File: src/rtl/seq_multiplier_carry_pkg.sv
// Shared types and constants for the shift-add multiplier (seq_multiplier_carry).
// Optional signed mode is enabled by defining SEQ_MULT_SIGNED_EN.
package seq_mult_pkg;

  localparam int SEQ_MULT_DEF_WIDTH = 8;
  localparam int SEQ_MULT_CNT_W     = $clog2(SEQ_MULT_DEF_WIDTH + 1);

  typedef enum logic [1:0] {
    IDLE = 2'd0,
    RUN  = 2'd1,
    FIN  = 2'd2
  } state_t;

  // The counter must be able to hold the value WIDTH itself.
  function automatic int count_width(input int w);
    return $clog2(w + 1);
  endfunction

endpackage

File: src/rtl/seq_multiplier_carry_if.sv
// Start/busy/done bus of the multiplier; signed_op exists only with SEQ_MULT_SIGNED_EN.
// Handshake: start is sampled on a rising edge only while busy=0; done pulses for
// one cycle when product/carry_out update, and start in that cycle is accepted.
interface seq_multiplier_carry_if #(
  parameter int WIDTH = seq_mult_pkg::SEQ_MULT_DEF_WIDTH
) ();

  logic                 start;
  logic [WIDTH-1:0]     a;
  logic [WIDTH-1:0]     b;
  logic                 carry_in;
`ifdef SEQ_MULT_SIGNED_EN
  logic                 signed_op;
`endif
  logic                 busy;
  logic                 done;
  logic [2*WIDTH-1:0]   product;
  logic                 carry_out;

  modport master (
    output start, a, b, carry_in,
`ifdef SEQ_MULT_SIGNED_EN
    output signed_op,
`endif
    input  busy, done, product, carry_out
  );

  modport slave (
    input  start, a, b, carry_in,
`ifdef SEQ_MULT_SIGNED_EN
    input  signed_op,
`endif
    output busy, done, product, carry_out
  );

endinterface

File: src/rtl/seq_multiplier_carry_dp.sv
// Shift-add datapath: accumulator high half, multiplier shift register and W+1-bit adder.
// o_acc_next is the full 2W-bit accumulator as it will be after the current step.
module mult_shift_add_dp
  import seq_mult_pkg::*;
#(
  parameter int WIDTH = SEQ_MULT_DEF_WIDTH
) (
  input  logic               clk,
  input  logic               rst_n,
  input  logic               i_load,
  input  logic               i_step,
  input  logic [WIDTH-1:0]   i_mcand,
  input  logic [WIDTH-1:0]   i_mplier,
  input  logic [WIDTH-1:0]   i_acc_init,
  output logic [2*WIDTH-1:0] o_acc_next
);

  logic [WIDTH-1:0] r_mcand;
  logic [WIDTH-1:0] r_acc_hi;
  logic [WIDTH-1:0] r_mplier;
  logic [WIDTH:0]   w_sum;

  always_comb begin
    w_sum = {1'b0, r_acc_hi} + (r_mplier[0] ? {1'b0, r_mcand} : {(WIDTH+1){1'b0}});
  end

  // The consumed multiplier bits vacate the low half as product bits shift in.
  assign o_acc_next = {w_sum, r_mplier[WIDTH-1:1]};

  always_ff @(posedge clk or negedge rst_n) begin
    if (!rst_n) begin
      r_mcand  <= '0;
      r_acc_hi <= '0;
      r_mplier <= '0;
    end else if (i_load) begin
      r_mcand  <= i_mcand;
      r_acc_hi <= i_acc_init;
      r_mplier <= i_mplier;
    end else if (i_step) begin
      r_acc_hi <= w_sum[WIDTH:1];
      r_mplier <= {w_sum[0], r_mplier[WIDTH-1:1]};
    end
  end

endmodule

File: src/rtl/seq_multiplier_carry.sv
// Multi-cycle multiply-with-carry: product = a*b + carry_in in WIDTH+1 cycles.
// Defining SEQ_MULT_SIGNED_EN adds the signed_op two's-complement mode.
module seq_multiplier_carry
  import seq_mult_pkg::*;
#(
  parameter int WIDTH = SEQ_MULT_DEF_WIDTH
) (
  input  logic                   clk,
  input  logic                   rst_n,
  seq_multiplier_carry_if.slave  io_bus,
  output state_t                 o_state
);

  localparam int CNT_W = count_width(WIDTH);
  localparam int PW    = 2 * WIDTH;

  state_t             r_state;
  logic [CNT_W-1:0]   r_count;
  logic               r_busy;
  logic               r_done;
  logic [PW-1:0]      r_product;
  logic               r_carry_out;

  logic               w_load;
  logic               w_step;
  logic [WIDTH-1:0]   w_mcand;
  logic [WIDTH-1:0]   w_mplier;
  logic [WIDTH-1:0]   w_acc_init;
  logic [PW-1:0]      w_acc_next;
  logic [PW-1:0]      w_res;
  logic               w_co;

  assign w_load = (r_state != RUN) && io_bus.start;
  assign w_step = (r_state == RUN);

`ifdef SEQ_MULT_SIGNED_EN
  logic r_signed;
  logic r_neg;
  logic r_cin;
  logic [PW-1:0] w_fix;

  // Magnitudes are multiplied; sign and carry_in are applied on the last step.
  always_comb begin
    w_mcand    = (io_bus.signed_op && io_bus.a[WIDTH-1]) ? (~io_bus.a + WIDTH'(1)) : io_bus.a;
    w_mplier   = (io_bus.signed_op && io_bus.b[WIDTH-1]) ? (~io_bus.b + WIDTH'(1)) : io_bus.b;
    w_acc_init = '0;
    w_fix      = r_neg ? (~w_acc_next + PW'(1)) : w_acc_next;
    w_res      = w_fix + PW'(r_cin);
    w_co       = r_signed ? ~((&w_res[PW-1:WIDTH-1]) | ~(|w_res[PW-1:WIDTH-1]))
                          : (|w_res[PW-1:WIDTH]);
  end
`else
  // carry_in seeds the high half; after WIDTH right shifts it lands at weight 1.
  always_comb begin
    w_mcand    = io_bus.a;
    w_mplier   = io_bus.b;
    w_acc_init = {{(WIDTH-1){1'b0}}, io_bus.carry_in};
    w_res      = w_acc_next;
    w_co       = |w_res[PW-1:WIDTH];
  end
`endif

  mult_shift_add_dp #(.WIDTH(WIDTH)) u_dp (
    .clk        (clk),
    .rst_n      (rst_n),
    .i_load     (w_load),
    .i_step     (w_step),
    .i_mcand    (w_mcand),
    .i_mplier   (w_mplier),
    .i_acc_init (w_acc_init),
    .o_acc_next (w_acc_next)
  );

  always_ff @(posedge clk or negedge rst_n) begin
    if (!rst_n) begin
      r_state     <= IDLE;
      r_count     <= '0;
      r_busy      <= 1'b0;
      r_done      <= 1'b0;
      r_product   <= '0;
      r_carry_out <= 1'b0;
`ifdef SEQ_MULT_SIGNED_EN
      r_signed    <= 1'b0;
      r_neg       <= 1'b0;
      r_cin       <= 1'b0;
`endif
    end else begin
      r_done <= 1'b0;
      case (r_state)
        IDLE, FIN: begin
          if (io_bus.start) begin
            r_state <= RUN;
            r_count <= CNT_W'(WIDTH);
            r_busy  <= 1'b1;
`ifdef SEQ_MULT_SIGNED_EN
            r_signed <= io_bus.signed_op;
            r_neg    <= io_bus.signed_op & (io_bus.a[WIDTH-1] ^ io_bus.b[WIDTH-1]);
            r_cin    <= io_bus.carry_in;
`endif
          end else begin
            r_state <= IDLE;
          end
        end
        RUN: begin
          r_count <= r_count - CNT_W'(1);
          // The final step's result is registered straight into the outputs.
          if (r_count == CNT_W'(1)) begin
            r_state     <= FIN;
            r_busy      <= 1'b0;
            r_done      <= 1'b1;
            r_product   <= w_res;
            r_carry_out <= w_co;
          end
        end
        default: r_state <= IDLE;
      endcase
    end
  end

  assign io_bus.busy      = r_busy;
  assign io_bus.done      = r_done;
  assign io_bus.product   = r_product;
  assign io_bus.carry_out = r_carry_out;
  assign o_state          = r_state;

endmodule

File: src/flat_wrapper.sv
// flat-port wrapper written by rule: the top's interface ports become plain ports
module seq_multiplier_carry_flat import seq_mult_pkg::*;
#(
  parameter int WIDTH = SEQ_MULT_DEF_WIDTH
)
  (clk, rst_n, o_state, io_bus_start, io_bus_a, io_bus_b, io_bus_carry_in, io_bus_busy, io_bus_done, io_bus_product, io_bus_carry_out);
  seq_multiplier_carry_if #(.WIDTH(WIDTH)) io_bus_i ();
  input  logic clk;
  input  logic rst_n;
  output state_t o_state;
  input wire logic [$bits(io_bus_i.start)-1:0] io_bus_start;
  input wire logic [$bits(io_bus_i.a)-1:0] io_bus_a;
  input wire logic [$bits(io_bus_i.b)-1:0] io_bus_b;
  input wire logic [$bits(io_bus_i.carry_in)-1:0] io_bus_carry_in;
  output wire logic [$bits(io_bus_i.busy)-1:0] io_bus_busy;
  output wire logic [$bits(io_bus_i.done)-1:0] io_bus_done;
  output wire logic [$bits(io_bus_i.product)-1:0] io_bus_product;
  output wire logic [$bits(io_bus_i.carry_out)-1:0] io_bus_carry_out;
  assign io_bus_i.start = io_bus_start;
  assign io_bus_i.a = io_bus_a;
  assign io_bus_i.b = io_bus_b;
  assign io_bus_i.carry_in = io_bus_carry_in;
  assign io_bus_busy = io_bus_i.busy;
  assign io_bus_done = io_bus_i.done;
  assign io_bus_product = io_bus_i.product;
  assign io_bus_carry_out = io_bus_i.carry_out;
  seq_multiplier_carry #(.WIDTH(WIDTH)) u_core (.clk(clk), .rst_n(rst_n), .io_bus(io_bus_i), .o_state(o_state));
endmodule
File: config.mk
export PLATFORM = ihp-sg13g2
export DESIGN_NAME = seq_multiplier_carry_flat
export DESIGN_NICKNAME = d
export VERILOG_FILES = /design/src/rtl/seq_multiplier_carry_pkg.sv /design/src/rtl/seq_multiplier_carry_if.sv /design/src/rtl/seq_multiplier_carry_dp.sv /design/src/rtl/seq_multiplier_carry.sv /design/src/flat_wrapper.sv
export SDC_FILE = /design/constraint.sdc
export NUM_CORES = 1
export LEC_CHECK = 0
export ABC_CLOCK_PERIOD_IN_PS = 1400
export BUFFER_PORTS_ARGS = -buffer_cell sg13g2_buf_4
export CAP_MARGIN = 20
export CORE_MARGIN = 20
export CORE_UTILIZATION = 53
export DETAILED_ROUTE_END_ITERATION = 12
export GPL_TIMING_DRIVEN = 0
export PLACE_DENSITY_LB_ADDON = 0.2
export SYNTH_ARGS = -nofsm -noshare
export SYNTH_HDL_FRONTEND = slang
export SYNTH_SLANG_ARGS = --single-unit
File: constraint.sdc
create_clock -name clk -period 1.4 [get_ports clk]
set_input_delay 0.28 -clock clk [delete_from_list [all_inputs] [get_ports clk]]
set_output_delay 0.28 -clock clk [all_outputs]
set_load 0.01 [all_outputs]
; Yosys cells after proc, flatten, opt, wreduce, memory -nomap -nowiden
; Index checks and enable logic that the tools add are counted.
; W data, S select, Z words.
[totals]
output_inout_bits = 21
ff_bits = 49
in_bits = 20
word_cells = 41
[classes]
n_eq_ne = 6
add_sub_neg = 2
reduce_logical = 9
mux = 15
[op_table]
columns = cell, n
row1 = $mux W8, 5
row2 = $add A8 B9 Y9, 1
row3 = $pmux W4 S2, 1
row4 = $reduce_or A8 Y1, 1
row5 = $mux W1, 5
row6 = $eq A4 B1 Y1 const B, 1
row7 = $mux W4, 1
row8 = $ne A2 B1 Y1 const B, 2
row9 = $pmux W2 S2, 1
row10 = $reduce_and A2 Y1, 2
row11 = $reduce_bool A2 Y1, 2
row12 = $sub A4 B1 Y4 const B, 1
row13 = $reduce_and A3 Y1, 1
row14 = $eq A2 B1 Y1 const B, 1
row15 = $eq A2 B2 Y1 const B, 1
row16 = $logic_not A2 Y1, 1
row17 = $mux W2, 1
row18 = $ne A2 B2 Y1 const B, 1
row19 = $pmux W1 S2, 1
row20 = $reduce_or A2 Y1, 1
row21 = $logic_and A1 B1 Y1, 1

; Longest topological paths before layout
; Gate-level depths: netlist of run 1.
[logic_depth]
ltp_word = 4
ltp_mapped = 8
mapped_depth_nobuf = 7

; Hierarchy
; Synthesis of run 1 repeated with hierarchy kept, for this count alone.
[unflattened]
hier_cells = 265
hier_area_um2 = 4737.2
[by_module_without_submodules]
columns = mod, seq_area_each_um2, area_each_um2, instances, cells_each
row1 = mult_shift_add_dp, 1175.7, 2844.8, 1, 193
row2 = seq_multiplier_carry, 1224.7, 1892.4, 1, 72

; Worst setup path after synthesis of run 1
; No wires, ideal clock.
[synth_path]
kind = reg2reg
start = reg u_core.u_dp.r_mcand[3]
end = reg u_core.r_carry_out, in the netlist u_core.io_bus.carry_out
stages_incl_launch_ff = 9
synth_period_minus_slack_ps = 1268
setup_time_ps = 129
setup_slack_ps = 132
required_time_ps = 1271
arrival_time_ps = 1139
n_path_buf = 1
cell_sequence = dfrbpq_1 > buf_8 > nor2_1 > a21o_1 > mux2_1 > nor4_1 > xnor2_1 > nor4_1 > a22oi_1
[synth_between]
elab_chain_len = 3
[synth_rtl]
columns = item, line_no
row1 = "start, declared", seq_multiplier_carry_dp.sv:18  ; logic [WIDTH-1:0] r_mcand;
row2 = "start signal, assigned", seq_multiplier_carry_dp.sv:36  ; r_mcand <= i_mcand;
row3 = $mux W8, seq_multiplier_carry_dp.sv:24  ; w_sum = {1'b0, r_acc_hi} + (r_mplier[0] ? {1'b0, r_mcand} : {(WIDTH+1){1'b0}});
row4 = $add A8 B9 Y9, seq_multiplier_carry_dp.sv:24
row5 = $reduce_or A8 Y1, seq_multiplier_carry.sv:59  ; w_co = |w_res[PW-1:WIDTH];
row6 = "end signal, assigned", seq_multiplier_carry.sv:112  ; r_carry_out <= w_co;
row7 = "end, declared", seq_multiplier_carry.sv:22  ; logic r_carry_out;
; Every way passes these cells.
; A chain may end at the register's enable or synchronous reset.

; Worst setup path in the final report of run 1
[layout_path]
start = reg u_core.u_dp.r_acc_hi[0]
end = reg u_core.r_product[15], in the netlist u_core.io_bus.product[15]
[layout_between]
elab_chain_len = 1
[layout_rtl]
columns = item, line_no
row1 = "start, declared", seq_multiplier_carry_dp.sv:19  ; logic [WIDTH-1:0] r_acc_hi;
row2 = "start signal, assigned", seq_multiplier_carry_dp.sv:37  ; r_acc_hi <= i_acc_init;
row3 = "start signal, assigned", seq_multiplier_carry_dp.sv:40  ; r_acc_hi <= w_sum[WIDTH:1];
row4 = $add A8 B9 Y9, seq_multiplier_carry_dp.sv:24
row5 = "end signal, assigned", seq_multiplier_carry.sv:111  ; r_product <= w_res;
row6 = "end, declared", seq_multiplier_carry.sv:21  ; logic [PW-1:0] r_product;
; Every way passes these cells.

==> qor.csv, run 1 <==
stage,metric,value,unit
logic_synthesis,Cells after Synth,261,
die,tap cells,0,
power,maximum VDD drop,8120,uV
placement,post-DP HPWL,7.05,mm
power,LEAKAGE,180,nW
logic_synthesis,prevailing post-synth register cell,dfrbpq_1,
clock_network,clk sinks,49,
power,Power Dens Cells,1110,nW/um^2
placement,Placed Cells,321,
critical_path,Crit Path Category,reg -> reg,
critical_path,worst-path cell chain,nand3_1 > buf_4 > a221oi_1 > or3_2 > a22oi_1 > nor3_2 > buf_2 > o21ai_1 > o21ai_1,
critical_path,required time of the critical path,1510,ps
critical_path,worst-path maximum fanout,6,
global_routing,largest net degree at the start of global routing,9,
die,Core ar.,8010,um^2
sta,final hold slack,227,ps
sta,fin worst setup slack,-29.0,ps
placement,PortBufs,39,
sta,Slew Limit Fails,0,
sta,relative max-transition margin,0.853,
drt,antenna violation net count after detailed routing,0,
drt,router iterations before antenna repair,4,
logic_synthesis,Yosys top cell by area,dfrbpq_1,
logic_synthesis,syn nets,281,
placement,gpl congestion,0.491,
outcome,outcome,"complete, but fails checks",
die,io pins,41,
clock_network,CTS Buf Count,9,
critical_path,most frequent CP cell,o21ai_1,
layout,share of cells above drive strength 1,0.229,
clock_network,clk root buf,buf_4,
critical_path,CP arrival,1540,ps
sta,RSZ-0062 raised after global routing,true,
sta,maximum clock rate,700,MHz
drt,drt drc,0,
sta,Setup Skew,6.93,ps
critical_path,CP max-delay cell,dfrbpq_2,
global_routing,GRT Util Overall,0.0747,
logic_synthesis,sequential area share after synthesis,0.527,
logic_synthesis,share of the synthesized area in the top cell type,0.527,
clock_network,cts hold-fix bufs,0,
global_routing,first-pass GRT wire length,14.5,mm
logic_synthesis,Synth Register Bits,49,
sta,Final setup viols,2,
sta,Final Critical Period,1430,ps
die,Initial Util,0.569,
die,die area,17600,um^2
critical_path,cells on worst reg2reg path,9,
hold_path,Hold EP,u_core.u_dp.r_mcand[4],
die,row cnt,23,
global_routing,initial antenna violation count,0,
layout,antenna cells,0,
hold_path,HP Class,in -> reg,
logic_synthesis,most frequent cell after synthesis,dfrbpq_1,
die,Die Wd,133,um
logic_synthesis,leading post-synthesis cells by instance count,"dfrbpq_1, nand2_1, o21ai_1",
clock_network,H-Tree Level Count,3,
logic_synthesis,library cells used by synthesis,29,
drt,drt wl/cell,26.2,um
outcome,failing checks,setup timing,
sta,period utilisation layout,1.02,
logic_synthesis,Mapped Area,4560,um^2
placement,Post-DP Area,5280,um^2
job,Max Cap Violations,0,
critical_path,Worst setup EP type,flop,
drt,Via density,6.09,
layout,Final Cell Area,5720,um^2
logic_synthesis,syn avg cell area,17.5,um^2
sta,Slew @ Worst Pin,368,ps
global_routing,vias in the first global route,2204,
global_routing,gr ovfl total,0,
clock_network,CTS tree,built,
drt,DR vias,2149,
layout,final core occ,0.713,
logic_synthesis,Yosys warning count,1,
critical_path,Critical Path Source Type,flop,
drt,drt first-iter violations,142,
critical_path,worst stage delay on the critical path,220,ps
hold_path,worst min-delay path startpoint,io_bus_a[4],
logic_synthesis,synth top area cells,"dfrbpq_1, mux2_1, o21ai_1",
critical_path,reg2reg end,u_core.io_bus.product[15],
sta,final hold viol count,0,
layout,Layout area overhead,25.4,%
critical_path,Worst R2R Start,u_core.u_dp.r_acc_hi[0],
hold_path,WHS Path Cells,2,
clock_network,"Reg clk slew, reported paths",50,ps
clock_network,worst skew pair latency,240,ps
drt,Detailed Route WL,9.26,mm
layout,Final #Nets,368,
sta,max-fanout violation count,0,
die,die height,133,um
layout,fill cell count,395,
critical_path,flop2flop setup slack,-30,ps
layout,final std cells w/o fill,353,
clock_network,Clock Path Buffers,2,
logic make-up after synthesis:
| group | Yosys count | share of synthesized area |
|---|---|---|
| AO/OA/AOI/OAI | 60 | 0.131 |
| XOR/XNOR | 7 | 0.0223 |
| buffers and inverters | 26 | 0.0462 |
| flip-flops | 49 | 0.527 |
| multiplexers | 19 | 0.0760 |
| AND/OR/NAND/NOR | 100 | 0.198 |
layer usage:
metal   up-vias  routed length, um  track usage
Metal1     1129                  -            -
Metal5        -                  0            0
Metal4        0                249            0
Metal3       53               4060        0.119
Metal2      967               4940        0.189
critical path, delay by kind of cell, from the launching register on:
family / cells / cell delay [ps]
and+or+nand+nor: 3 / 420
buffers and inverters: 2 / 230
DFF: 1 / 220
AOI/OAI and AO/OA: 4 / 450
cell usage in the layout, fill, tap and decap left out, drive strengths merged, types with 4 or more instances in the layout:
cell type,n
nor3,6
nand2,24
a21oi,21
a22oi,4
xor2,4
o21ai,24
nand2b,8
nand3,9
buf,100
a21o,8
nor2b,7
mux2,19
nor4,7
inv,18
and3,4
dfrbpq,49
nand3b,7
and2,5
nor2,19
worst max-delay path by stage:
stage,startpoint,to,slack [ps],depth (start not counted)
after floorplan,u_core.u_dp.r_mcand[3],u_core.io_bus.carry_out,130,8
after global placement,u_core.u_dp.r_acc_hi[0],u_core.io_bus.carry_out,-110,7
after detailed placement,u_core.o_state[1],u_core.io_bus.carry_out,-220,9
after CTS,u_core.u_dp.r_mcand[3],u_core.io_bus.carry_out,-30,9
after global routing,u_core.u_dp.r_acc_hi[0],u_core.io_bus.product[15],-130,9
final,u_core.u_dp.r_acc_hi[0],u_core.io_bus.product[15],-30,9
sequential cells by signal, summed over array words and instances, names as in the netlist, 2 cells and up:
signal                 count
u_core.io_bus.product     16
u_core.u_dp.r_mplier       8
u_core.u_dp.r_mcand        8
u_core.u_dp.r_acc_hi       8
u_core.o_state             2
u_core.r_count             4
stage by stage:
step	setup slack, ps	power [mW]	setup TNS, ps
finish	-29.0	6.32	-32.8
global route	-128	6.69	-783
CTS	-26.8	6.16	-33.5
detailed placement	-215	5.47	-2780
global placement	-107	5.32	-176
floorplan	132	4.61	0
final cells by class:
class                   instances  area [um^2]  share of cell area
inverters                      11         65.3              0.0114
flip-flops and latches         49         2410               0.421
clock buffers                   9          131              0.0229
multi-input cells             186         2000               0.351
clock inverters                 7         38.1             0.00667
repair buffers                 76          916               0.160
plain buffers                  15          152              0.0267
report_power, final:
part	switching, mW	internal [mW]
clock network	0.309	0.252
logic	1.29	1.34
registers	0.317	2.82
timing repair:
item                                    CTS  global route
gates cloned                              0             0
endpoints found under the setup margin   15            16
setup buffers                             5            11
gates resized for setup                  18            16
pin swaps                                10            21
(Power assumes the default switching activity.)
==> inputs of run 2 (changes only) <==
--- a/config.mk
+++ b/config.mk
@@ -15,4 +15,5 @@
 export PLACE_DENSITY_LB_ADDON = 0.2
 export SYNTH_ARGS = -nofsm -noshare
 export SYNTH_HDL_FRONTEND = slang
+export SYNTH_HIERARCHICAL = 1
 export SYNTH_SLANG_ARGS = --single-unit
==> run 2 against run 1 <==
Against the previous run:
- the flow still finishes with violations (setup timing)
- synthesized cell count increased by 1.5%
- worst setup slack got worse by 98 ps
- clock skew about the same
- critical path depth increased by 1
- global-route usage decreased by 0.55 points
- sequential share of layout area decreased by 0.71 points
- sequential cell count unchanged
- via count decreased by 2.9%
- sequential power about the same
- die area increased by 2.7%
==> qor.csv, run 2 <==
stage,metric,value,unit,change
global_routing,vias in the first global route,2126,,-3.5%
die,die area,18100,um^2,+2.7%
clock_network,clk sinks,49,,unchanged
logic_synthesis,syn avg cell area,17.9,um^2,+2.4%
power,Power Dens Cells,1070,nW/um^2,-3.0%
layout,share of cells above drive strength 1,0.256,,+0.0261
critical_path,Critical Path Source Type,flop,,
sta,final hold viol count,0,,unchanged
drt,drt first-iter violations,107,,-25%
logic_synthesis,Yosys top cell by area,dfrbpq_1,,
global_routing,first-pass GRT wire length,13.7,mm,-5.1%
global_routing,gr ovfl total,0,,unchanged
drt,Via density,5.79,,-4.8%
sta,maximum clock rate,655,MHz,-6.4%
critical_path,cells on worst reg2reg path,10,,+1
outcome,failing checks,setup timing,,
clock_network,H-Tree Level Count,3,,unchanged
outcome,outcome,"complete, but fails checks",,
sta,fin worst setup slack,-127,ps,-97.8 ps
die,io pins,41,,unchanged
layout,Layout area overhead,23.1,%,
power,LEAKAGE,208,nW,+16%
sta,Final Critical Period,1530,ps,+97.8 ps
logic_synthesis,Yosys warning count,5,,+4
critical_path,flop2flop setup slack,-130,ps,-100 ps
logic_synthesis,synth top area cells,"dfrbpq_1, mux2_1, o21ai_1",,
hold_path,Hold EP,u_core/u_dp/r_mcand[2],,
placement,gpl congestion,0.481,,-1.9%
drt,Detailed Route WL,8.81,mm,-4.8%
die,row cnt,24,,+4.3%
hold_path,HP Class,in -> reg,,
global_routing,largest net degree at the start of global routing,9,,unchanged
die,Core ar.,8530,um^2,+6.5%
critical_path,Worst R2R Start,u_core/u_dp/r_acc_hi[2],,
layout,Final #Nets,375,,+1.9%
sta,max-fanout violation count,0,,unchanged
critical_path,CP max-delay cell,dfrbpq_2,,
drt,drt drc,0,,unchanged
logic_synthesis,Mapped Area,4740,um^2,+3.9%
layout,max reg flops,16,,unchanged
logic_synthesis,most frequent cell after synthesis,dfrbpq_1,,
placement,Placed Cells,332,,+3.4%
logic_synthesis,library cells used by synthesis,34,,+17%
layout,"commonest non-fill, non-tap cells in the layout","buf_4, buf_1, dfrbpq_1, nand2_1, o21ai_1",,
critical_path,reg2reg end,u_core/io_bus.carry_out,,
drt,router iterations before antenna repair,4,,unchanged
sta,RSZ-0062 raised after global routing,true,,
global_routing,GRT Util Overall,0.0693,,-0.00548
layout,final std cells w/o fill,360,,+2.0%
hold_path,WHS Path Cells,3,,+1
clock_network,"Reg clk slew, reported paths",50,ps,about the same
placement,PortBufs,40,,+2.6%
critical_path,CP arrival,1640,ps,+100 ps
critical_path,Worst setup EP type,flop,,
power,maximum VDD drop,8810,uV,+8.5%
die,Initial Util,0.555,,-0.0138
critical_path,worst stage delay on the critical path,220,ps,about the same
drt,drt wl/cell,24.5,um,-6.6%
clock_network,clk root buf,buf_4,,
die,tap cells,0,,unchanged
clock_network,worst skew pair latency,230,ps,about the same
placement,post-DP HPWL,6.80,mm,-3.5%
critical_path,Crit Path Category,reg -> reg,,
logic_synthesis,prevailing post-synth register cell,dfrbpq_1,,
sta,relative max-transition margin,0.903,,+0.0500
critical_path,worst-path maximum fanout,6,,unchanged
logic_synthesis,sequential area share after synthesis,0.507,,-0.0200
drt,DR vias,2086,,-2.9%
sta,period utilisation layout,1.09,,+0.0698
die,die height,135,um,+1.4%
layout,antenna cells,0,,unchanged
global_routing,initial antenna violation count,0,,unchanged
job,Max Cap Violations,0,,unchanged
critical_path,required time of the critical path,1510,ps,about the same
logic_synthesis,share of the synthesized area in the top cell type,0.507,,-0.0200
logic_synthesis,Cells after Synth,265,,+1.5%
drt,antenna violation net count after detailed routing,0,,unchanged
clock_network,Clock Path Buffers,2,,unchanged
critical_path,worst-path cell chain,a221oi_1 > a21oi_2 > a22oi_1 > o21ai_1 > buf_2 > a21oi_2 > nor2_2 > nor4_2 > nand2_1 > mux2_1,,
sta,Setup Skew,7.25,ps,+0.321 ps
critical_path,most frequent CP cell,a21oi_2,,
hold_path,worst min-delay path startpoint,io_bus_a[2],,
sta,Final setup viols,2,,unchanged
layout,"most common cell after layout, fill and taps aside",buf_4,,
clock_network,CTS Buf Count,9,,unchanged
critical_path,Critical path origin,u_core/u_dp/r_acc_hi[2],,
die,Die Wd,135,um,+1.4%
sta,Slew Limit Fails,0,,unchanged
logic_synthesis,leading post-synthesis cells by instance count,"dfrbpq_1, nand2_1, o21ai_1",,
clock_network,CTS tree,built,,
sta,Slew @ Worst Pin,243,ps,-125 ps
sta,final hold slack,206,ps,-20.9 ps
logic_synthesis,Synth Register Bits,49,,unchanged
run 2: cell count changes after synthesis, sizes merged, moves of 3 or more:
cell	previous run	this run
a21o	8	4
xnor2	3	14
nor4	7	2
nor2b	7	3
nor2	19	4
and2	5	12
xor2	4	1
nand3b	7	0
buf	15	22
nand2	24	30
and3	4	0
mux2	19	26
inv	11	15
or4	0	3
run 2: logic make-up (layout without fill, tap and decap cells):
family,count (synthesis),count (layout),share of synthesized area
compound gates,58,58,0.122
xor+xnor,15,15,0.0460
buf+inv,37,126,0.0735
flops,49,49,0.507
mux,26,26,0.103
other cells,1,7,0.00153
simple gates,79,79,0.147
run 2: layout make-up:
cell class                      count  area [um^2]
Buffer                             17          178
Clock buffer                        9          131
Clock inverter                      7         38.1
Fill cell                         422         2700
Inverter                           15         94.3
Multi-Input combinational cell    178         2010
Sequential cell                    49         2410
Tie cell                            7         50.8
Timing Repair Buffer               78          918
run 2: worst max-delay path, delay by kind of cell, from the launching register on:
| kind | cells | cell delay [ps] |
|---|---|---|
| muxes | 1 | 120 |
| and+or+nand+nor | 3 | 300 |
| DFF | 1 | 220 |
| buffers and inverters | 1 | 120 |
| AOI/OAI and AO/OA | 5 | 640 |
run 2: layer usage:
layer / share of wire / global-route usage / vias up / routed length, um
Metal1: - / - / 1121 / -
Metal2: 0.54 / 0.186 / 914 / 4780
Metal5: 0 / 0 / - / 0
Metal3: 0.42 / 0.101 / 51 / 3720
Metal4: 0.036 / 0.000529 / 0 / 320
run 2: stage by stage:
step           utilization  setup WS (ps)  TNS, ps  cell area [um^2]  total power, mW
4_1_cts              0.677          -63.8    -63.8              5780             6.21
2_1_floorplan            -           79.7        0              4780             4.68
5_1_grt              0.683           -202     -477              5830             6.62
6_report             0.683           -127     -188              5830             6.25
3_3_place_gp         0.628           -116     -116              5360             5.36
3_5_place_dp         0.646           -314    -2060              5510             5.52
run 2: power breakdown:
group | internal, mW | switching, mW
Combinational | 1.34 | 1.18
Sequential | 2.81 | 0.347
Clock | 0.252 | 0.314
run 2: timing repair:
action	in CTS	in global routing
setup endpoints to repair	21	22
hold buffers	0	0
setup buffers	10	10
resized for setup	15	16
pin swaps	7	7
endpoints found under the hold margin	0	0
run 2: worst max-delay path by stage:
stage / endpoint / slack (ps) / cells after the start
floorplan: u_core/io_bus.carry_out / 80 / 9
global placement: u_core/io_bus.carry_out / -120 / 9
detailed placement: u_core/io_bus.carry_out / -310 / 10
CTS: u_core/io_bus.carry_out / -60 / 11
global route: u_core/io_bus.carry_out / -200 / 10
finish: u_core/io_bus.carry_out / -130 / 10
